--- src/rtl/pda_pkg.sv ---
// Shared types and defaults for the multi-term pushdown matcher.
package pda_pkg;

  localparam int PDA_NUM_TERMS = 3;
  localparam int PDA_CHAR_W    = 8;
  localparam int PDA_CNT_W     = 16;

  typedef enum logic [1:0] {
    PDA_ANY_EQ     = 2'd0,
    PDA_ALL_EQ     = 2'd1,
    PDA_FIRST_NEXT = 2'd2,
    PDA_FIRST_LAST = 2'd3
  } pda_mode_e;

  typedef enum logic {
    PDA_IDLE = 1'b0,
    PDA_RUN  = 1'b1
  } pda_state_e;

endpackage

--- src/rtl/pda_sat_counter.sv ---
// Per-term saturating counter; load_one wins over clear, clear over inc.
// overflow pulses when an increment is attempted at full scale.
module pda_sat_counter #(
  parameter int CNT_W = 16
) (
  input  logic             clock,
  input  logic             reset,
  input  logic             clear,
  input  logic             load_one,
  input  logic             inc,
  output logic [CNT_W-1:0] count,
  output logic [CNT_W-1:0] count_next,
  output logic             overflow
);

  // Next-count selection with saturation.
  always_comb begin
    count_next = count;
    overflow   = 1'b0;
    if (load_one) begin
      count_next = CNT_W'(1);
    end else if (clear) begin
      count_next = '0;
    end else if (inc) begin
      if (count == '1) overflow = 1'b1;
      else             count_next = count + CNT_W'(1);
    end
  end

  // Count register.
  always_ff @(posedge clock) begin
    if (reset) count <= '0;
    else       count <= count_next;
  end

endmodule

--- src/rtl/pda_multi_term_matcher.sv ---
// Streaming recognizer for t0^n0 ... t(N-1)^n(N-1) with per-run count
// comparison under a latched equality mode.
module pda_multi_term_matcher
  import pda_pkg::*;
#(
  parameter int NUM_TERMS = PDA_NUM_TERMS,
  parameter int CHAR_W    = PDA_CHAR_W,
  parameter int CNT_W     = PDA_CNT_W
) (
  input  logic                        clock,
  input  logic                        reset,
  input  logic                        in_valid,
  input  logic [CHAR_W-1:0]           in_char,
  input  logic                        in_last,
  input  logic [NUM_TERMS*CHAR_W-1:0] terms,
  input  logic [1:0]                  mode,
  output logic                        match_valid,
  output logic                        matched,
  output logic [CNT_W-1:0]            first_count
);

  localparam int PW = (NUM_TERMS > 1) ? $clog2(NUM_TERMS) : 1;
  localparam logic [PW-1:0] LAST_PH = PW'(NUM_TERMS - 1);

  pda_state_e       state_q, state_d;
  logic [PW-1:0]    phase_q, phase_d;
  pda_mode_e        mode_q, mode_d;
  logic             ovf_q, ovf_d;

  logic [CHAR_W-1:0] term_a [NUM_TERMS];
  logic [CNT_W-1:0]  cnt_q  [NUM_TERMS];
  logic [CNT_W-1:0]  cnt_d  [NUM_TERMS];
  logic [CNT_W-1:0]  fin    [NUM_TERMS];
  logic [NUM_TERMS-1:0] clr, ld, inc, ovf_pulse;

  logic hit_first, hit_cur, hit_nxt;
  logic start, eval_term, eval_upd, eval;
  logic fin_ovf, any_eq, all_eq, pred;

  genvar g;
  generate
    for (g = 0; g < NUM_TERMS; g++) begin : g_term
      assign term_a[g] = terms[g*CHAR_W +: CHAR_W];
      pda_sat_counter #(.CNT_W(CNT_W)) u_cnt (
        .clock      (clock),
        .reset      (reset),
        .clear      (clr[g]),
        .load_one   (ld[g]),
        .inc        (inc[g]),
        .count      (cnt_q[g]),
        .count_next (cnt_d[g]),
        .overflow   (ovf_pulse[g])
      );
    end
  endgenerate

  // Character classification against the current, next and first terms.
  always_comb begin
    hit_first = (in_char == term_a[0]);
    hit_cur   = 1'b0;
    hit_nxt   = 1'b0;
    for (int unsigned i = 0; i < NUM_TERMS; i++) begin
      if (PW'(i) == phase_q && in_char == term_a[i]) hit_cur = 1'b1;
      if (i > 0 && PW'(i - 1) == phase_q && in_char == term_a[i]) hit_nxt = 1'b1;
    end
  end

  // Next-state, counter controls and evaluation triggers.
  // A terminating char is re-examined as if in IDLE so t0 restarts in place;
  // in_last then evaluates using the post-update counts (eval_upd).
  always_comb begin
    state_d   = state_q;
    phase_d   = phase_q;
    mode_d    = mode_q;
    ovf_d     = ovf_q | (|ovf_pulse);
    clr       = '0;
    ld        = '0;
    inc       = '0;
    start     = 1'b0;
    eval_term = 1'b0;
    eval_upd  = 1'b0;
    if (in_valid) begin
      case (state_q)
        PDA_IDLE: start = hit_first;
        PDA_RUN: begin
          if (hit_cur) begin
            for (int unsigned i = 0; i < NUM_TERMS; i++)
              if (PW'(i) == phase_q) inc[i] = 1'b1;
          end else if (hit_nxt) begin
            phase_d = phase_q + 1'b1;
            for (int unsigned i = 0; i < NUM_TERMS; i++)
              if (PW'(i) == phase_d) ld[i] = 1'b1;
          end else begin
            eval_term = (phase_q == LAST_PH);
            start     = hit_first;
            state_d   = PDA_IDLE;
          end
        end
        default: state_d = PDA_IDLE;
      endcase
      if (start) begin
        state_d = PDA_RUN;
        phase_d = '0;
        mode_d  = pda_mode_e'(mode);
        ovf_d   = 1'b0;
        clr     = '1;
        ld[0]   = 1'b1;
      end
      if (in_last) begin
        eval_upd = (state_d == PDA_RUN) && (phase_d == LAST_PH);
        state_d  = PDA_IDLE;
      end
    end
  end

  assign eval = eval_term | eval_upd;

  // Mode predicate over the final counts of the run being evaluated.
  always_comb begin
    fin_ovf = eval_upd ? (ovf_q | (|ovf_pulse)) : ovf_q;
    for (int unsigned i = 0; i < NUM_TERMS; i++)
      fin[i] = eval_upd ? cnt_d[i] : cnt_q[i];
    any_eq = 1'b0;
    all_eq = 1'b1;
    for (int unsigned i = 1; i < NUM_TERMS; i++) begin
      if (fin[i] == fin[0]) any_eq = 1'b1;
      else                  all_eq = 1'b0;
    end
    case (mode_q)
      PDA_ANY_EQ:     pred = any_eq;
      PDA_ALL_EQ:     pred = all_eq;
      PDA_FIRST_NEXT: pred = (fin[1] == fin[0]);
      PDA_FIRST_LAST: pred = (fin[NUM_TERMS-1] == fin[0]);
      default:        pred = 1'b0;
    endcase
  end

  // Control state and registered result.
  always_ff @(posedge clock) begin
    if (reset) begin
      state_q     <= PDA_IDLE;
      phase_q     <= '0;
      mode_q      <= PDA_ANY_EQ;
      ovf_q       <= 1'b0;
      match_valid <= 1'b0;
      matched     <= 1'b0;
      first_count <= '0;
    end else begin
      state_q     <= state_d;
      phase_q     <= phase_d;
      mode_q      <= mode_d;
      ovf_q       <= ovf_d;
      match_valid <= eval;
      matched     <= eval & ~fin_ovf & pred;
      if (eval) first_count <= fin[0];
    end
  end

endmodule
--- config.mk ---
export PLATFORM = asap7
export DESIGN_NAME = pda_multi_term_matcher
export DESIGN_NICKNAME = d
export VERILOG_FILES = /design/src/rtl/pda_pkg.sv /design/src/rtl/pda_sat_counter.sv /design/src/rtl/pda_multi_term_matcher.sv
export SDC_FILE = /design/constraint.sdc
export NUM_CORES = 1
export LEC_CHECK = 0
export BUFFER_PORTS_ARGS = -buffer_cell BUFx3_ASAP7_75t_R
export CORE_MARGIN = 1
export CORE_UTILIZATION = 55
export CORNER = TC
export CTS_CLUSTER_DIAMETER = 30
export DETAILED_ROUTE_END_ITERATION = 16
export PLACE_DENSITY = 0.77
export SYNTH_ARGS = -nofsm -noshare
export SYNTH_HDL_FRONTEND = slang
export SYNTH_HIERARCHICAL = 1
export SYNTH_MINIMUM_KEEP_SIZE = 0
export SYNTH_SLANG_ARGS = --single-unit
--- constraint.sdc ---
# times in ps, capacitances in fF
create_clock -name clock -period 1660 [get_ports clock]
set_clock_uncertainty 5 [all_clocks]
set_input_delay 83 -clock clock [delete_from_list [all_inputs] [get_ports clock]]
set_output_delay 83 -clock clock [all_outputs]
set_load 0.5 [all_outputs]
--- asap7_excerpts/config.mk ---
# From asap7/config.mk (excerpt)
# A value set with ?= is a default, which the design's own settings replace.
export DONT_USE_CELLS          = *x1p*_ASAP7* *xp*_ASAP7*
export DONT_USE_CELLS          += SDF* ICG*
export PLACE_DENSITY ?= 0.60
export MIN_ROUTING_LAYER       ?= M2
export MIN_CLK_ROUTING_LAYER   ?= M4
export MAX_ROUTING_LAYER       ?= M7
--- asap7_excerpts/tech.lef ---
# From asap7/lef/asap7_tech_1x_201209.lef (excerpt)
LAYER M1
  TYPE ROUTING ;
  DIRECTION VERTICAL ;
  PITCH 0.036 ;
  WIDTH 0.018 ;
END M1
LAYER M2
  TYPE ROUTING ;
  DIRECTION HORIZONTAL ;
  WIDTH 0.018 ;
  PITCH 0.045 0.036 ;
END M2
LAYER M3
  TYPE ROUTING ;
  DIRECTION VERTICAL ;
  PITCH 0.036 ;
  WIDTH 0.018 ;
END M3
LAYER M4
  TYPE ROUTING ;
  DIRECTION HORIZONTAL ;
  PITCH 0.048 ;
  WIDTH 0.024 ;
END M4
LAYER M5
  TYPE ROUTING ;
  DIRECTION VERTICAL ;
  PITCH 0.048 ;
  WIDTH 0.024 ;
END M5
LAYER M6
  TYPE ROUTING ;
  DIRECTION HORIZONTAL ;
  PITCH 0.064 ;
  WIDTH 0.032 ;
END M6
LAYER M7
  TYPE ROUTING ;
  DIRECTION VERTICAL ;
  PITCH 0.064 ;
  WIDTH 0.032 ;
  TYPE ROUTING ;
  DIRECTION VERTICAL ;
END M7
# From asap7/lef/asap7sc7p5t_28_R_1x_220121a.lef (excerpt)
SITE asap7sc7p5t
  CLASS CORE ;
  SIZE 0.054 BY 0.270 ;
END asap7sc7p5t
--- asap7_excerpts/setRC.tcl ---
# From asap7/setRC.tcl (excerpt)
# kohm/um and fF/um, for estimates until the routed wires are extracted.
set_layer_rc -layer M2 -resistance 4.62311E-02 -capacitance 1.84542E-01
set_layer_rc -layer M3 -resistance 3.63251E-02 -capacitance 1.53955E-01
set_layer_rc -layer M4 -resistance 2.03083E-02 -capacitance 1.89434E-01
set_layer_rc -layer M5 -resistance 1.93005E-02 -capacitance 1.71593E-01
set_layer_rc -layer M6 -resistance 1.18619E-02 -capacitance 1.76146E-01
set_layer_rc -layer M7 -resistance 1.25311E-02 -capacitance 1.47030E-01
set_wire_rc -signal -resistance 3.23151E-02 -capacitance 1.73323E-01
set_wire_rc -clock -resistance 5.13971E-02 -capacitance 1.44549E-01
--- asap7_excerpts/cells.lib ---
/* An excerpt, not the whole library; the values are those that the flow read. It holds, for a
   selection of cell families, the type with the most total area after synthesis (run 1). Some cells
   of the worst setup path after synthesis (run 1) are included. Delay tables are given for some
   arcs of that path, cut to the rows and columns near its slews and loads. Where several tables fit
   an arc's edges, the slowest sets its delay; tables that set no delay on this path are left out.
   Units and nominal conditions, the same in each file, are given once. Everything else is left out.
   */
/* asap7/lib/NLDM/asap7sc7p5t_AO_RVT_TT_nldm_211120.lib.gz */
library (asap7sc7p5t_AO_RVT_TT_nldm_211120) {
  delay_model : table_lookup;
  capacitive_load_unit (1,ff);
  leakage_power_unit : "1pW";
  time_unit : "1ps";
  voltage_unit : "1V";
  nom_temperature : 25;
  nom_voltage : 0.7;
  operating_conditions (PVT_0P7V_25C) {
    process : 1;
    temperature : 25;
    voltage : 0.7;
  }
  lu_table_template (delay_template_7x7_x1) {
    variable_1 : input_net_transition;
    variable_2 : total_output_net_capacitance;
  }
  cell (AO222x2_ASAP7_75t_R) {
    area : 0.17496;
    pin (Y) {
      direction : output;
      function : "(A1 * A2) + (B1 * B2) + (C1 * C2)";
      timing () {
        related_pin : "C2";
        timing_sense : positive_unate;
        timing_type : combinational;
        when : "(A1 * !A2 * B1 * !B2 * C1)";
        cell_fall (delay_template_7x7_x1) {
          index_1 ("5, 10");
          index_2 ("1.44, 2.88");
          values ( \
            "40.5849, 45.0399", \
            "41.8748, 46.3172" \
          );
        }
      }
    }
    pin (A1) {
      direction : input;
      capacitance : 0.547959;
    }
    pin (A2) {
      direction : input;
      capacitance : 0.514666;
    }
    pin (B1) {
      direction : input;
      capacitance : 0.544398;
    }
    pin (B2) {
      direction : input;
      capacitance : 0.499046;
    }
    pin (C1) {
      direction : input;
      capacitance : 0.589144;
    }
    pin (C2) {
      direction : input;
      capacitance : 0.545787;
    }
  }
}
/* asap7/lib/NLDM/asap7sc7p5t_INVBUF_RVT_TT_nldm_220122.lib.gz */
library (asap7sc7p5t_INVBUF_RVT_TT_nldm_211120) {
  lu_table_template (delay_template_7x7_x1) {
    variable_1 : input_net_transition;
    variable_2 : total_output_net_capacitance;
  }
  cell (INVx1_ASAP7_75t_R) {
    area : 0.04374;
    leakage_power () {
      value : 51.1588;
    }
    pin (Y) {
      direction : output;
      function : "!A";
      timing () {
        related_pin : "A";
        timing_sense : negative_unate;
        timing_type : combinational;
        cell_rise (delay_template_7x7_x1) {
          index_1 ("10, 20");
          index_2 ("5.76, 11.52");
          values ( \
            "28.738, 51.4415", \
            "32.4575, 55.0418" \
          );
        }
      }
    }
    pin (A) {
      direction : input;
      capacitance : 0.619928;
    }
  }
}
/* asap7/lib/NLDM/asap7sc7p5t_SEQ_RVT_TT_nldm_220123.lib */
library (asap7sc7p5t_SEQ_RVT_TT_nldm_220123) {
  cell (DFFHQNx1_ASAP7_75t_R) {
    area : 0.2916;
    leakage_power () {
      value : 229.737;
    }
    pin (QN) {
      direction : output;
      function : "IQN";
    }
    pin (CLK) {
      direction : input;
      capacitance : 0.474736;
    }
    pin (D) {
      direction : input;
      capacitance : 0.558822;
    }
    ff (IQN,IQNN) {
      clocked_on : "CLK";
      next_state : "!D";
    }
  }
}
/* asap7/lib/NLDM/asap7sc7p5t_SIMPLE_RVT_TT_nldm_211120.lib.gz */
library (asap7sc7p5t_SIMPLE_RVT_TT_nldm_211120) {
  lu_table_template (delay_template_7x7_x1) {
    variable_1 : input_net_transition;
    variable_2 : total_output_net_capacitance;
  }
  cell (AND3x1_ASAP7_75t_R) {
    area : 0.08748;
    leakage_power () {
      value : 100.76;
    }
    pin (Y) {
      direction : output;
      function : "(A * B * C)";
    }
    pin (A) {
      direction : input;
      capacitance : 0.589755;
    }
    pin (B) {
      direction : input;
      capacitance : 0.553015;
    }
    pin (C) {
      direction : input;
      capacitance : 0.55229;
    }
  }
  cell (AND4x1_ASAP7_75t_R) {
    area : 0.10206;
    pin (Y) {
      direction : output;
      function : "(A * B * C * D)";
      timing () {
        related_pin : "D";
        timing_sense : positive_unate;
        timing_type : combinational;
        cell_fall (delay_template_7x7_x1) {
          index_1 ("5, 10");
          index_2 ("0.72, 1.44, 2.88, 5.76");
          values ( \
            "15.9667, 18.724, 23.6997, 33.2189", \
            "17.7459, 20.509, 25.4792, 35.0057" \
          );
        }
      }
    }
    pin (A) {
      direction : input;
      capacitance : 0.59462;
    }
    pin (B) {
      direction : input;
      capacitance : 0.552521;
    }
    pin (C) {
      direction : input;
      capacitance : 0.549304;
    }
    pin (D) {
      direction : input;
      capacitance : 0.567779;
    }
  }
  cell (NAND2x1_ASAP7_75t_R) {
    area : 0.08748;
    pin (Y) {
      direction : output;
      function : "(!A) + (!B)";
      timing () {
        related_pin : "B";
        timing_sense : negative_unate;
        timing_type : combinational;
        cell_fall (delay_template_7x7_x1) {
          index_1 ("10, 20, 40");
          index_2 ("0.72, 1.44, 2.88");
          values ( \
            "8.14373, 10.2745, 14.4145", \
            "10.2158, 13.1088, 17.7457", \
            "12.9037, 16.8992, 23.1671" \
          );
        }
      }
    }
    pin (A) {
      direction : input;
      capacitance : 0.990183;
    }
    pin (B) {
      direction : input;
      capacitance : 0.990331;
    }
  }
  cell (OR4x1_ASAP7_75t_R) {
    area : 0.10206;
    pin (Y) {
      direction : output;
      function : "(A) + (B) + (C) + (D)";
      timing () {
        related_pin : "D";
        timing_sense : positive_unate;
        timing_type : combinational;
        cell_fall (delay_template_7x7_x1) {
          index_1 ("5, 10, 20");
          index_2 ("0.72, 1.44, 2.88");
          values ( \
            "36.674, 40.7448, 47.3437", \
            "37.6846, 41.7428, 48.3407", \
            "39.549, 43.6281, 50.2253" \
          );
        }
      }
    }
    pin (A) {
      direction : input;
      capacitance : 0.596175;
    }
    pin (B) {
      direction : input;
      capacitance : 0.551855;
    }
    pin (C) {
      direction : input;
      capacitance : 0.547777;
    }
    pin (D) {
      direction : input;
      capacitance : 0.567232;
    }
  }
  cell (XOR2x2_ASAP7_75t_R) {
    area : 0.16038;
    leakage_power () {
      value : 239.295;
    }
    pin (Y) {
      direction : output;
      function : "(A * !B) + (!A * B)";
      timing () {
        related_pin : "A";
        timing_sense : positive_unate;
        timing_type : combinational;
        when : "!B";
        cell_fall (delay_template_7x7_x1) {
          index_1 ("20, 40");
          index_2 ("1.44, 2.88");
          values ( \
            "30.7629, 34.3756", \
            "37.2892, 40.904" \
          );
        }
      }
    }
    pin (A) {
      direction : input;
      capacitance : 0.920837;
    }
    pin (B) {
      direction : input;
      capacitance : 0.972031;
    }
  }
}
# ---- Yosys cells after proc, flatten, opt, wreduce, memory -nomap -nowiden
# Index checks and enable logic that the tools add are counted.
dict set report totals {
  register_bits 72
  input_bits 38
  elab_cells 124
  out_inout_bits 18
}
dict set report op_classes {
  n_mux 76
  add_sub_neg 4
  bitwise_logic 6
  n_reduce_logical 11
  n_eq_ne 17
}
# cell count
set ops {}
lappend ops {{$mux 16} 15}
lappend ops {{$add 16x1->16 const B} 3}
lappend ops {{$eq 16x16->1 const B} 3}
lappend ops {{$mux 1} 45}
lappend ops {{$eq 16x16->1} 2}
lappend ops {{$mux 3} 9}
lappend ops {{$eq 8x8->1} 3}
lappend ops {{$mux 2} 5}
lappend ops {{$eq 2x2->1 const B} 4}
lappend ops {{$logic_and 1x1->1} 6}
lappend ops {{$logic_not 2->1} 3}
lappend ops {{$eq 1x2->1 const A} 2}
lappend ops {{$eq 2x2->1 const A} 2}
lappend ops {{$pmux 1 s4} 1}
lappend ops {{$reduce_or 3->1} 1}
lappend ops {{$add 2x1->2 const B} 1}
lappend ops {{$and 1x1->1} 2}
lappend ops {{$eq 2x1->1 const B} 1}
lappend ops {{$not 1->1} 2}
lappend ops {{$or 1x1->1} 2}
lappend ops {{$pmux 1 s2} 1}
lappend ops {{$reduce_and 2->1} 1}

# ---- Longest topological paths before layout
# Gate-level depths: netlist (run 1).
dict set report logic_depth {
  word_depth 20
  ltp_mapped 17
  depth_no_buf 17
}

# ---- Hierarchy
# Netlist (run 1), hierarchy kept.
# module area_each_um2 seq_area_each_um2 instances cells_each
set by_module_without_submodules {}
lappend by_module_without_submodules {pda_multi_term_matcher 38.535 6.998 1 300}
lappend by_module_without_submodules {{pda_sat_counter at g_term[0].u_cnt ...} 16.009 4.666 2 140}
lappend by_module_without_submodules {{pda_sat_counter at g_term[2].u_cnt} 18.371 4.666 1 154}

# ---- Least setup slack after synthesis (run 1)
# Ideal clock, no wire load.
dict set report synth_timing {
  path_type {in2reg}
  startpoint {in terms[9]}
  endpoint {reg matched}
  t_arrival_ps 623.3
  cell_stages 17
  n_path_buf 1
  required_ps 1634.3
  setup_ps 20.7
  path_slack_ps 1011.0
  path_cell_list {XNOR2x2 > AND4x1 > AO33x2 > NOR2x2 > OA21x2 > NAND2x1 > INVx1 > NOR2x1 > BUFx2 > AO21x1 > XOR2x2 > OR4x1 > OR5x1 > OA21x2 > AO211x2 > AO222x2 > AOI21x1}
}
# item line_no
set synth_rtl {}
lappend synth_rtl {{from (decl)} pda_multi_term_matcher.sv:15} ;# input logic [NUM_TERMS*CHAR_W-1:0] terms,
lappend synth_rtl {{to (signal assigned)} pda_multi_term_matcher.sv:154} ;# matched <= eval & ~fin_ovf & pred;
lappend synth_rtl {{to (decl)} pda_multi_term_matcher.sv:18} ;# output logic matched,

# ---- Worst setup path after layout (run 1)
dict set report layout_timing {
  startpoint {reg phase_q[1]}
  endpoint {reg matched}
}
dict set report layout_via {
  word_cells_on_any_way 90
  classes_between {add/sub: 1; eq/ne: 8; mux: 67; bitwise: 5; reduce/logical: 9}
}
# item line_no
set layout_rtl {}
lappend layout_rtl {{from (decl)} pda_multi_term_matcher.sv:26} ;# logic [PW-1:0] phase_q, phase_d;
lappend layout_rtl {{from (signal assigned)} pda_multi_term_matcher.sv:150} ;# phase_q <= phase_d;
lappend layout_rtl {{$logic_not 2->1} {pda_multi_term_matcher.sv:63, pda_multi_term_matcher.sv:64}}
lappend layout_rtl {{$logic_and 1x1->1, on equally long branches} {pda_multi_term_matcher.sv:64, pda_multi_term_matcher.sv:63}}
lappend layout_rtl {{$mux 1, on equally long branches (2 in a row)} {pda_multi_term_matcher.sv:64, pda_multi_term_matcher.sv:63}}
lappend layout_rtl {{$mux 1, on equally long branches} {pda_multi_term_matcher.sv:89, pda_multi_term_matcher.sv:63}}
lappend layout_rtl {{$mux 1 (*)} pda_multi_term_matcher.sv:86} ;# if (hit_cur) begin
lappend layout_rtl {{$pmux 1 s2 (*)} pda_multi_term_matcher.sv:83} ;# case (state_q)
lappend layout_rtl {{$mux 1 (*)} pda_multi_term_matcher.sv:82} ;# if (in_valid) begin
lappend layout_rtl {{$mux 3 (*)} pda_multi_term_matcher.sv:101} ;# if (start) begin
lappend layout_rtl {{[... 1 more ...]} -}
lappend layout_rtl {{named net clr[0]} pda_multi_term_matcher.sv:34} ;# logic [NUM_TERMS-1:0] clr, ld, inc, ovf_pulse;
lappend layout_rtl {{$mux 1 (*)} pda_sat_counter.sv:22} ;# end else if (clear) begin
lappend layout_rtl {{$mux 1 (*)} pda_sat_counter.sv:20} ;# if (load_one) begin
lappend layout_rtl {{named net ovf_pulse[0]} pda_multi_term_matcher.sv:34}
lappend layout_rtl {{$reduce_or 3->1 (*)} pda_multi_term_matcher.sv:120} ;# fin_ovf = eval_upd ? (ovf_q | (|ovf_pulse)) : ovf_q;
lappend layout_rtl {{$or 1x1->1 (*)} pda_multi_term_matcher.sv:120}
lappend layout_rtl {{$mux 1 (*)} pda_multi_term_matcher.sv:120}
lappend layout_rtl {{$not 1->1 (*)} pda_multi_term_matcher.sv:154}
lappend layout_rtl {{$and 1x1->1 (*) (2 in a row)} pda_multi_term_matcher.sv:154}
# Mark *: on every way through the listed nets, which the timed path passes. The rest lies on a longest branch. The select of a mux whose other input is x is not followed.
# A chain may end at the register's enable or synchronous reset.

# ---- Use of the excerpt's cells after synthesis (run 1)
# lib_cell count area_um2
set synth_cell_usage {}
lappend synth_cell_usage {DFFHQNx1 72 20.995}
lappend synth_cell_usage {XOR2x2 50 8.019}
lappend synth_cell_usage {INVx1 113 4.943}
lappend synth_cell_usage {AND3x1 56 4.899}
lappend synth_cell_usage {NAND2x1 37 3.237}
lappend synth_cell_usage {OR4x1 30 3.062}
lappend synth_cell_usage {AND4x1 16 1.633}
lappend synth_cell_usage {AO222x2 1 0.175}
lappend synth_cell_usage {{types not in the excerpt (34)} 359 41.961}
lappend synth_cell_usage {{all cells} 734 88.923}

# ---- Worst setup path after synthesis (run 1), arc by arc
# Ideal clock, no wire load.
dict set report synth_path_start {
  path_type {in2reg}
  input_arrival_ps 83.0
}
# lib_cell arc edges in_slew_ps fanout load_cap_fF arc_delay_ps t_out_ps
set synth_path_arcs {}
lappend synth_path_arcs {XNOR2x2 {B -> Y} {rise -> fall} 0.0 1 0.55 30.4 113.4}
lappend synth_path_arcs {AND4x1 {D -> Y} {fall -> fall} 9.1 3 1.55 20.6 134.0}
lappend synth_path_arcs {AO33x2 {A3 -> Y} {fall -> fall} 13.9 1 2.04 46.2 180.2}
lappend synth_path_arcs {NOR2x2 {B -> Y} {fall -> rise} 17.6 8 6.02 21.6 201.7}
lappend synth_path_arcs {OA21x2 {A2 -> Y} {rise -> rise} 31.6 4 2.68 31.4 233.1}
lappend synth_path_arcs {NAND2x1 {B -> Y} {rise -> fall} 17.9 4 2.18 14.8 248.0}
lappend synth_path_arcs {INVx1 {A -> Y} {fall -> rise} 18.7 17 11.18 53.2 301.2}
lappend synth_path_arcs {NOR2x1 {A -> Y} {rise -> fall} 99.5 6 3.33 43.3 344.5}
lappend synth_path_arcs {BUFx2 {A -> Y} {fall -> fall} 46.7 10 5.86 40.5 384.9}
lappend synth_path_arcs {AO21x1 {A1 -> Y} {fall -> fall} 24.8 3 2.46 32.5 417.5}
lappend synth_path_arcs {XOR2x2 {A -> Y} {fall -> fall} 21.2 1 0.57 29.0 446.4}
lappend synth_path_arcs {OR4x1 {D -> Y} {fall -> fall} 9.0 1 0.47 36.1 482.5}
lappend synth_path_arcs {OR5x1 {D -> Y} {fall -> fall} 12.3 1 0.57 45.3 527.8}
lappend synth_path_arcs {OA21x2 {B -> Y} {fall -> fall} 15.1 1 0.82 19.3 547.1}
lappend synth_path_arcs {AO211x2 {B -> Y} {fall -> fall} 9.7 2 1.09 24.0 571.1}
lappend synth_path_arcs {AO222x2 {C2 -> Y} {fall -> fall} 9.5 1 0.96 40.3 611.3}
lappend synth_path_arcs {AOI21x1 {A2 -> Y} {fall -> rise} 14.1 1 0.56 12.0 623.3}
dict set report synth_capture {
  t_arrival_ps 623.3
  required_ps 1634.3
  path_slack_ps 1011.0
}

==> summary.txt, run 1 <==
Job
  • Max Cap Violations: 0

Layout
  • Layout area overhead: 7.07%
  • Layout cell share with drive strength beyond 1: 34.7%
  • Antenna cells: 0
  • Commonest non-fill, non-tap cells in the layout: 113 x INVx1, 72 x DFFHQNx1, 56 x AND3x1
  • Layout Nets: 806
  • Commonest non-fill, non-tap cell in the layout: INVx1

CTS
  • CTS tree: done
  • Setup bufs post-CTS: 0
  • Reg clk slew, reported paths: 23 ps
  • Htree depth: 3
  • Clock sink total: 72
  • Clk root buf: BUFx4
  • Clk Latency, worst-skew pair: 65 ps
  • Hold Buf Count CTS: 0
  • CTS Buffer Depth: 2
  • CTS Buf Count: 9
  • Post-CTS Resized: 0

Pwr
  • Pleak: 96.5 nW
  • Pwr/cell area: 1010 nW/um^2
  • Worst vdd ir: 0.000490 V

Synthesis
  • Synthesized area: 88.9 sq um
  • Yosys reg bits: 72
  • YS warnings: 35
  • Async SR Flop Fraction: 0%
  • Cell count after synthesis: 734
  • Post-Syn Area per Cell: 0.121 sq um
  • Register area share after synthesis: 23.6%
  • Main flop type after synthesis: DFFHQNx1
  • Synthesized Nets: 772
  • Netlist cell types: 42

Floorplan
  • Die Y: 14.7 um
  • Die extent in x: 14.7 um
  • Initial Util: 56.7%
  • Io pins: 56
  • Core ar.: 157 sq um
  • Die Area: 217 sq um
  • FP Rows: 46

Global routing
  • First-pass GRT wire length: 3090 um
  • Largest net degree at the start of global routing: 33
  • Number of global-route vias before repair: 6017
  • All-Layer GR Usage: 11.4%
  • GR Overflow Total: 0

Route
  • DRC: 0
  • Via count: 6687
  • Routed vias/inst: 7.74
  • DRT iter0 DRCs: 193
  • Detailed Routing Iterations Pass 1: 4
  • Total Wirelength: 1990 um
  • DR WL/cell: 2.31 um
  • Antenna-violating nets left: 0

Timing
  • Final setup fails: 0
  • Setup TNS: 0 ps
  • Fin crit period: 686 ps
  • Final hold violations: 0
  • Worst hold slack: 44.6 ps
  • Max transition margin: 16.8%
  • Worst slew pin tran: 266 ps
  • Final Cycle Share: 41.3%
  • Max Transition Viols Final: 0
  • Fmax: 1.46 GHz
  • Unrepaired setup endpoints after global routing: no

Critical path
  • Worst Path Required: 1706 ps
  • Worst Setup End Kind: flip-flop
  • R2R setup slack: 974 ps
  • Reg-to-reg startpoint: phase_q[1]
  • RR Endpoint: matched
  • Critical path class: flip-flop to flip-flop
  • CP Launch Type: flip-flop
  • Critical-path maximum fanout: 17
  • Crit path DAT: 732 ps
  • Reg2reg path depth: 17

Min path
  • Hold wc startpoint: mode[1]
  • Hold endpoint: mode_q[1]
  • HP Class: input port to flip-flop
  • Min-Delay Path Depth: 2

Run status
  • Status: finished, final reports clean

Placement
  • DP HPWL: 1540 um
  • RePlAce Congestion: 0.623
  • # port buffers: 55
-- synth_stat cells (7+ instances only) --
library cell | count | area share (%)
AND4x1 | 16 | 1.8
AO21x1 | 28 | 2.8
OR3x1 | 36 | 3.5
AND3x2 | 16 | 1.8
OA21x2 | 14 | 1.6
AOI211x1 | 16 | 3.1
AO31x2 | 9 | 2.4
NAND2x1 | 37 | 3.6
XOR2x2 | 50 | 9.0
OR5x1 | 15 | 2.0
BUFx2 | 20 | 1.6
NOR2x1 | 41 | 4.0
OR2x2 | 19 | 1.9
OA211x2 | 21 | 2.8
AND2x2 | 17 | 1.7
OR4x1 | 30 | 3.4
OAI21x1 | 7 | 0.92
NOR3x1 | 12 | 2.2
XNOR2x2 | 32 | 5.8
DFFHQNx1 | 72 | 24
AND3x1 | 56 | 5.5
INVx1 | 113 | 5.6
-- worst max-delay path: stages, from the launching register on --
cell,delay (ps)
DFFHQNx1,63
INVx1,27
NOR2x1,21
AO33x2,49
NOR2x2,23
OA21x2,34
NAND2x1,17
INVx1,63
NOR2x1,84
AND3x1,38
AO21x1,32
XOR2x2,31
OR4x1,37
OR5x1,47
OA21x2,20
AO211x2,25
AO222x2,41
AOI21x1,12
-- per-layer routing --
metal / GRT usage (%) / vias to the layer above / routed length (um)
M1: - / 2591 / -
M2: 27.5 / 3565 / 762
M3: 22.2 / 487 / 948
M4: 2.76 / 44 / 235
M5: 3.09 / 0 / 47
M6: 0 / 0 / 0
M7: 0 / - / 0
-- kinds of logic after synthesis --
logic type	Yosys count	synth area share, %
and+or+nand+nor	314	34.7
buffers and inverters	145	8.97
AOI/OAI and AO/OA	116	17.0
xor gates and xnor gates	87	15.8
DFF	72	23.6
-- worst max-delay path by stage --
stage                     startpoint       to  cells past startpoint
after global placement    in_char[1]  matched                     18
after floorplan             terms[9]  matched                     17
after detailed placement  in_char[1]  matched                     18
final                     phase_q[1]  matched                     17
after CTS                 phase_q[1]  matched                     17
after global routing      phase_q[1]  matched                     17
-- through the flow --
| stage | util [%] | cells | total power [mW] | setup slack [ps] | instance area [sq um] |
|---|---|---|---|---|---|
| 5_1_grt | 60.7 | 864 | 0.0985 | 949 | 95.2 |
| 3_5_place_dp | 59.5 | 849 | 0.0607 | 926 | 93.4 |
| 3_3_place_gp | 59.5 | 849 | 0.0606 | 937 | 93.4 |
| 4_1_cts | 60.7 | 864 | 0.0966 | 982 | 95.2 |
| 6_report | 60.7 | 864 | 0.0963 | 974 | 95.2 |
| 2_1_floorplan | - | 734 | 0.0577 | 1011 | 88.9 |
-- registers in the layout, indices dropped and copies added (netlist names) --
name                flops
first_count            16
match_valid             1
state_q                 1
matched                 1
mode_q                  2
phase_q                 2
g_term.u_cnt/count     48
ovf_q                   1
-- layout make-up --
cell class	instances	area, sq um
fillers	817	61.7
multi-input cells	517	60.0
flip-flops and latches	72	21.0
inverters	113	4.94
repair buffers	55	4.81
well taps	92	2.68
clock buffers	12	1.55
clock inverters	3	0.277
-- power by group --
part	internal (mW)	switching, mW	total [mW]
clock network	0.0184	0.0194	0.0378
registers	0.0510	0.00000942	0.0510
logic	0.00426	0.00317	0.00750
(Power assumes the default switching activity.)
==> inputs of run 2 (changes only) <==
==> constraint.sdc (replaced) <==
# times in ps, capacitances in fF
create_clock -name clock -period 650 [get_ports clock]
set_clock_uncertainty 5 [all_clocks]
set_input_delay 32.5 -clock clock [delete_from_list [all_inputs] [get_ports clock]]
set_output_delay 32.5 -clock clock [all_outputs]
set_load 0.5 [all_outputs]
==> summary.txt, run 2 (same netlist as run 1, synthesis figures left out) <==
Critical path
  • Worst path slowest cell: DFFHQNx1 (was NOR2x1)
  • Delay-heaviest family, CP: simple AND/OR/NAND/NOR gates (unchanged)
  • Crit path DAT: 634 ps (was 732 ps)
  • Critical-path maximum fanout: 7 (was 17)
  • Worst path max stage delay: 63 ps (was 84 ps)
  • CP Launch Type: flip-flop (unchanged)
  • Critical path class: flip-flop to flip-flop (unchanged)
  • Worst path cell trace: INVx1 -> AND2x2 -> AO33x2 -> NOR2x2 -> OA21x2 -> NAND2x1 -> INVx1 -> NOR2x1 -> BUFx3 -> AND3x1 -> XOR2x2 -> OR4x1 -> OR5x1 -> OA21x2 -> AO211x2 -> AO222x2 -> AOI21x1 (was INVx1 -> NOR2x1 -> AO33x2 -> NOR2x2 -> OA21x2 -> NAND2x1 -> INVx1 -> NOR2x1 -> AND3x1 -> AO21x1 -> XOR2x2 -> OR4x1 -> OR5x1 -> OA21x2 -> AO211x2 -> AO222x2 -> AOI21x1)
  • Worst Path Required: 698 ps (was 1706 ps)
  • Worst Setup End Kind: flip-flop (unchanged)
  • Crit path buf inv count: 3 (was 2)

Layout
  • Commonest non-fill, non-tap cell in the layout: INVx1 (unchanged)
  • Layout cell share with drive strength beyond 1: 35.7% (was 34.7%)
  • Final Cell Area: 96.5 sq um (was 95.2 sq um)
  • Fillers: 807 (was 817)
  • Layout area overhead: 8.48% (was 7.07%)
  • Biggest register: g_term.u_cnt/count (unchanged)
  • Top flop regs: g_term.u_cnt/count: 48 flops, first_count: 16 flops (unchanged)
  • Antenna cells: 0 (unchanged)
  • Max reg flops: 48 (unchanged)
  • Layout Nets: 818 (was 806)
  • Commonest non-fill, non-tap cells in the layout: 113 x INVx1, 72 x DFFHQNx1, 64 x BUFx3 (was 113 x INVx1, 72 x DFFHQNx1, 56 x AND3x1)

Route
  • Total Wirelength: 2020 um (was 1990 um)
  • DRT M2 WL: 765 um (was 762 um)
  • Routed vias/inst: 7.75 (was 7.74)
  • DRC: 0 (unchanged)
  • Detailed Routing Iterations Pass 1: 4 (unchanged)
  • DR WL/cell: 2.30 um (was 2.31 um)
  • Antenna-violating nets left: 0 (unchanged)
  • DRT iter0 DRCs: 245 (was 193)
  • Via count: 6791 (was 6687)
  • M4 wire length: 224 um (was 235 um)
  • M3 wire length: 988 um (was 948 um)

Floorplan
  • FP Rows: 46 (unchanged)
  • Die extent in x: 14.7 um (unchanged)
  • Initial Util: 56.7% (unchanged)
  • Io pins: 56 (unchanged)
  • Die Y: 14.7 um (unchanged)
  • Die Area: 217 sq um (unchanged)
  • Core ar.: 157 sq um (unchanged)

Job
  • Max Cap Violations: 0 (unchanged)

CTS
  • Clk Latency, worst-skew pair: 65 ps (about the same)
  • Setup bufs post-CTS: 0 (unchanged)
  • CTS tree: done (unchanged)
  • Clk root buf: BUFx4 (unchanged)
  • CTS Buf Count: 9 (unchanged)
  • CTS Buffer Depth: 2 (unchanged)
  • Reg clk slew, reported paths: 23 ps (about the same)
  • Htree depth: 3 (unchanged)
  • Clock sink total: 72 (unchanged)

Placement
  • Cell Area, Placed: 94.2 sq um (was 93.4 sq um)
  • # port buffers: 55 (unchanged)
  • RePlAce Congestion: 0.609 (was 0.623)
  • Place WS: 42.5 ps (was 926 ps)
  • DP HPWL: 1610 um (was 1540 um)

Timing
  • Final Cycle Share: 90.2% (was 41.3%)
  • Final setup fails: 0 (unchanged)
  • Worst hold slack: 9.27 ps (was 44.6 ps)
  • Setup TNS: 0 ps (unchanged)
  • Fin crit period: 586 ps (was 686 ps)
  • Final hold violations: 0 (unchanged)
  • Worst slew pin tran: 268 ps (was 266 ps)
  • Final setup margin: 63.6 ps (was 974 ps)
  • Max Transition Viols Final: 0 (unchanged)
  • Fmax: 1.71 GHz (was 1.46 GHz)
  • Unrepaired setup endpoints after global routing: no (unchanged)
  • Max transition margin: 16.3% (was 16.8%)

Global routing
  • First-pass GRT wire length: 3130 um (was 3090 um)
  • Number of global-route vias before repair: 6191 (was 6017)
  • Largest net degree at the start of global routing: 33 (unchanged)
  • GR Overflow Total: 0 (unchanged)
  • M4 Use GR: 3.06% (was 2.76%)
  • All-Layer GR Usage: 11.6% (was 11.4%)
  • Grt peak-use layer: M2 (unchanged)
  • M2 Use GR: 27.4% (was 27.5%)
  • M3 Resource Use GR: 22.9% (was 22.2%)

Pwr
  • Pwr/cell area: 2670 nW/um^2 (was 1010 nW/um^2)
  • Worst vdd ir: 0.000829 V (was 0.000490 V)
  • Total power: 258 uW (was 96.3 uW)
  • Pleak: 98.9 nW (was 96.5 nW)

Min path
  • HP Class: input port to flip-flop (unchanged)

Run status
  • Status: finished, final reports clean (unchanged)
[run 2: cell count changes in the layout (fill, tap and decap cells not counted)]
cell	delta
BUFx10	+2
BUFx2	+3
BUFx3	+9
BUFx4f	+1
INVx3	-1
INVx5	-2
[run 2: final timing paths]
path              slack (ps)            start               to  cells past startpoint
hold reg to reg           53  first_count[15]  first_count[15]                      1
setup / recovery          64       phase_q[1]          matched                     17
hold / removal             9          mode[1]        mode_q[1]                      3
setup reg to reg          64       phase_q[1]          matched                     17
[run 2: what timing repair did]
item / in CTS / in global routing
hold endpoints to repair: 2 / 1
hold buffers: 2 / 1
resized for setup: 0 / 0
[run 2: worst register-to-register path: stages, from the launching register on]
cell,delay (ps)
DFFHQNx1,63
INVx1,27
AND2x2,26
AO33x2,34
NOR2x2,12
OA21x2,30
NAND2x1,20
INVx1,32
NOR2x1,31
BUFx3,32
AND3x1,44
XOR2x2,35
OR4x1,39
OR5x1,47
OA21x2,20
AO211x2,25
AO222x2,42
AOI21x1,13
[run 2: layout make-up]
class,instances,area [sq um],share of cell area [%]
clock buffer,15,2.07,2.15
inverter,113,4.94,5.12
multi-input combinational,517,60.0,62.2
sequential,72,21.0,21.8
tap,92,2.68,2.78
timing repair buffer,67,5.82,6.03
[run 2: metrics by stage]
step	std cells	util [%]
after CTS	875	61.4
after detailed placement	858	60.0
final	876	61.5
after global placement	858	60.0
after global routing	876	61.5
after floorplan	734	-
[run 2: report_power, final]
group          leakage [nW]  total, mW  switching, mW  internal, mW
Clock                  2.75      0.108         0.0481        0.0600
Combinational          80.4     0.0195        0.00819        0.0112
Sequential             15.7      0.130      0.0000233         0.130
Total                  98.9      0.258         0.0563         0.201
[run 2: metal layers]
layer / part of all wire, % / vias to the layer above
M1: - / 2612
M7: 0 / -
M2: 38 / 3664
M5: 1.9 / 0
M3: 49 / 478
M6: 0 / 0
M4: 11 / 37
==> inputs of run 3 (changes only) <==
--- a/config.mk
+++ b/config.mk
@@ -5,13 +5,14 @@
 export SDC_FILE = /design/constraint.sdc
 export NUM_CORES = 1
 export LEC_CHECK = 0
+export ABC_AREA = 1
 export BUFFER_PORTS_ARGS = -buffer_cell BUFx3_ASAP7_75t_R
 export CORE_MARGIN = 1
 export CORE_UTILIZATION = 55
 export CORNER = TC
 export CTS_CLUSTER_DIAMETER = 30
 export DETAILED_ROUTE_END_ITERATION = 16
-export PLACE_DENSITY = 0.77
+export PLACE_DENSITY = 0.76
 export SYNTH_ARGS = -nofsm -noshare
 export SYNTH_HDL_FRONTEND = slang
 export SYNTH_HIERARCHICAL = 1
==> summary.txt, run 3 <==
Layout
  • Commonest non-fill, non-tap cell in the layout: INVx1 (unchanged)
  • Antenna cells: 0 (unchanged)
  • Fillers: 1017 (was 807)
  • Util after Layout: 60.1% (was 61.5%)
  • Commonest non-fill, non-tap cells in the layout: 141 x INVx1, 118 x NAND2x1, 99 x NOR2x1 (was 113 x INVx1, 72 x DFFHQNx1, 64 x BUFx3)
  • Layout cell share with drive strength beyond 1: 28.9% (was 35.7%)
  • Top flop regs: g_term.u_cnt/count: 48 flops, first_count: 16 flops (unchanged)
  • Layout area overhead: 7.40% (was 8.48%)
  • Biggest register: g_term.u_cnt/count (unchanged)
  • Layout Nets: 1002 (was 818)
  • Post-Layout Cell Count: 1071 (was 876)
  • Max reg flops: 48 (unchanged)

Timing
  • Max Transition Viols Final: 0 (unchanged)
  • Unrepaired setup endpoints after global routing: no (unchanged)
  • Setup TNS: 0 ps (unchanged)
  • Final setup fails: 0 (unchanged)
  • Worst slew pin tran: 164 ps (was 268 ps)
  • Fmax: 1.72 GHz (was 1.71 GHz)
  • Worst hold slack: 5.22 ps (was 9.27 ps)
  • Final hold violations: 0 (unchanged)
  • Final Cycle Share: 89.5% (was 90.2%)
  • Fin crit period: 582 ps (was 586 ps)
  • Max transition margin: 48.6% (was 16.3%)
  • Final setup margin: 68.1 ps (was 63.6 ps)

Pwr
  • Pwr/cell area: 2310 nW/um^2 (was 2670 nW/um^2)
  • Pint: 193 uW (was 201 uW)
  • Part of the power in registers: 49.1% (was 50.5%)
  • Power share of the combinational group: 11.3% (was 7.5%)
  • Worst vdd ir: 0.000973 V (was 0.000829 V)
  • Switch Pwr: 71.5 uW (was 56.3 uW)
  • Pleak: 112 nW (was 98.9 nW)
  • Clock power frac: 39.6% (was 41.9%)
  • Net Sw Frac: 27.0% (was 21.9%)

CTS
  • Post-CTS Resized: 0 (unchanged)
  • Reg clk slew, reported paths: 28 ps (was 23 ps)
  • Clock sink total: 72 (unchanged)
  • Setup bufs post-CTS: 0 (unchanged)
  • Clk Latency, worst-skew pair: 66 ps (was 65 ps)
  • CTS tree: done (unchanged)
  • Clk root buf: BUFx4 (unchanged)
  • Htree depth: 3 (unchanged)
  • CTS Buf Count: 9 (unchanged)
  • CTS Buffer Depth: 2 (unchanged)

Floorplan
  • Io pins: 56 (unchanged)
  • Core ar.: 191 sq um (was 157 sq um)
  • Die Area: 254 sq um (was 217 sq um)
  • Die Y: 15.9 um (was 14.7 um)
  • Initial Util: 56.0% (was 56.7%)
  • Die extent in x: 15.9 um (was 14.7 um)
  • FP Rows: 51 (was 46)

Job
  • Max Cap Violations: 0 (unchanged)

Synthesis
  • Async SR Flop Fraction: 0% (unchanged)
  • Yosys reg bits: 72 (unchanged)
  • Synthesized area: 107 sq um (was 88.9 sq um)
  • Top-count cell post-synth: INVx1 (unchanged)
  • Register area share after synthesis: 19.6% (was 23.6%)
  • YS warnings: 35 (unchanged)
  • Synthesized Nets: 951 (was 772)
  • Netlist cell types: 37 (was 42)
  • Cell count after synthesis: 913 (was 734)
  • Main flop type after synthesis: DFFHQNx1 (unchanged)
  • Area contributors post-synth: DFFHQNx1 20%, OAI21x1 10%, NAND2x1 9.6%, NOR2x1 8.1%, INVx1 5.8% (was DFFHQNx1 24%, XOR2x2 9.0%, XNOR2x2 5.8%, INVx1 5.6%, AND3x1 5.5%)
  • Synth area leader: DFFHQNx1 (unchanged)
  • Synth top cells by count: 141 x INVx1, 118 x NAND2x1, 99 x NOR2x1 (was 113 x INVx1, 72 x DFFHQNx1, 56 x AND3x1)
  • Synth top area share: 19.6% (was 23.6%)
  • Post-Syn Area per Cell: 0.117 sq um (was 0.121 sq um)

Global routing
  • GR Overflow Total: 0 (unchanged)
  • Largest net degree at the start of global routing: 36 (was 33)
  • All-Layer GR Usage: 10.1% (was 11.6%)
  • Number of global-route vias before repair: 6732 (was 6191)
  • First-pass GRT wire length: 3240 um (was 3130 um)

Critical path
  • Worst Setup End Kind: flip-flop (unchanged)
  • Worst path max stage delay: 71 ps (was 63 ps)
  • Worst Path Required: 709 ps (was 698 ps)
  • Critical path class: flip-flop to flip-flop (unchanged)
  • R2R setup slack: 68 ps (was 64 ps)
  • Crit path DAT: 641 ps (was 634 ps)
  • CP Launch Type: flip-flop (unchanged)
  • Worst path cell trace: INVx1 -> NOR2x1 -> NAND3x1 -> NAND2x1 -> NOR2x2 -> INVx1 -> AND3x1 -> INVx1 -> NOR2x1 -> NAND2x1 -> NOR2x1 -> AO21x2 -> NOR2x2 -> INVx1 -> OAI21x1 -> XNOR2x2 -> NAND2x1 -> NOR2x1 -> NAND2x1 -> NOR3x1 -> OAI21x1 -> AOI21x1 (was INVx1 -> AND2x2 -> AO33x2 -> NOR2x2 -> OA21x2 -> NAND2x1 -> INVx1 -> NOR2x1 -> BUFx3 -> AND3x1 -> XOR2x2 -> OR4x1 -> OR5x1 -> OA21x2 -> AO211x2 -> AO222x2 -> AOI21x1)
  • Worst path slowest cell: DFFHQNx1 (unchanged)
  • Critical-path maximum fanout: 8 (was 7)

Route
  • DRC: 0 (unchanged)
  • Routed vias/inst: 6.69 (was 7.75)
  • Detailed Routing Iterations Pass 1: 4 (unchanged)
  • Total Wirelength: 2000 um (was 2020 um)
  • DR WL/cell: 1.87 um (was 2.30 um)
  • DRT iter0 DRCs: 154 (was 245)
  • Antenna-violating nets left: 0 (unchanged)
  • Via count: 7166 (was 6791)

Placement
  • RePlAce Congestion: 0.585 (was 0.609)
  • Placed Cells incl. Taps: 1050 (was 858)
  • Place WS: 69.0 ps (was 42.5 ps)
  • # port buffers: 55 (unchanged)
  • DP HPWL: 1610 um (about the same)

Min path
  • HP Class: input port to flip-flop (unchanged)

Run status
  • Status: finished, final reports clean (unchanged)
run 3: cell count changes after synthesis, moves of 23 or more:
cell     before  now
NAND2x1      37  118
OR3x1        36   12
XOR2x2       50   14
AND3x1       56   18
OR4x1        30    0
OAI21x1       7   92
NAND2x2       0   23
INVx1       113  141
NOR2x1       41   99
AOI21x1       6   48
run 3: power by group through the flow:
stage                     clock network (mW)  logic, mW  registers, mW
after global placement                     0     0.0294          0.136
after detailed placement                   0     0.0296          0.136
after global routing                   0.111     0.0311          0.130
after floorplan                            0     0.0207          0.136
final                                  0.105     0.0298          0.130
after CTS                              0.106     0.0301          0.130
run 3: path summary, 6_finish.rpt:
check | endpoint | cells past startpoint | from
hold reg to reg | g_term[2].u_cnt/count[15] | 1 | g_term[2].u_cnt/count[15]
setup / recovery | matched | 22 | phase_q[1]
setup reg to reg | matched | 22 | phase_q[1]
hold / removal | mode_q[0] | 3 | mode[0]
run 3: cells by family (layout without fill, tap and decap cells):
group	Yosys count	count (layout)	share of synthesized area, %
buffers and inverters	182	238	9.82
xor gates and xnor gates	70	70	10.7
AOI/OAI and AO/OA	200	200	21.3
DFF	72	72	19.6
and+or+nand+nor	389	389	38.5
run 3: per-layer routing:
metal  track usage (%)  vias to the layer above  wire length [um]
M1                   -                     2948                 -
M2                23.4                     3859               787
M3                20.4                      331               980
M4                3.09                       28               197
M5                2.36                        0                37
M6                   0                        0                 0
M7                   0                        -                 0
run 3: worst max-delay path: cells and delay by family (launching register included):
family | cells | cell delay (ps)
and+or+nand+nor | 13 | 290
xor gates and xnor gates | 1 | 39
buffers and inverters | 4 | 89
AOI/OAI and AO/OA | 4 | 80
DFF | 1 | 71
run 3: what timing repair did:
action	4_1_cts	5_1_grt
setup endpoints to repair	0	0
endpoints found under the hold margin	3	0
hold buffers	5	0
run 3: cell type report:
type	count	area (sq um)	share of cell area, %
clock buffer	11	1.47	1.28
sequential	72	21.0	18.3
tap	102	2.97	2.59
multi-input combinational	659	75.5	65.7
inverter	151	6.85	5.96
clock inverter	5	0.933	0.812
timing repair buffer	71	6.20	5.39
run 3: metrics by stage:
stage | area, sq um | total power, mW
2_1_floorplan | 107 | 0.157
3_3_place_gp | 112 | 0.165
3_5_place_dp | 112 | 0.166
4_1_cts | 115 | 0.266
5_1_grt | 115 | 0.272
6_report | 115 | 0.265
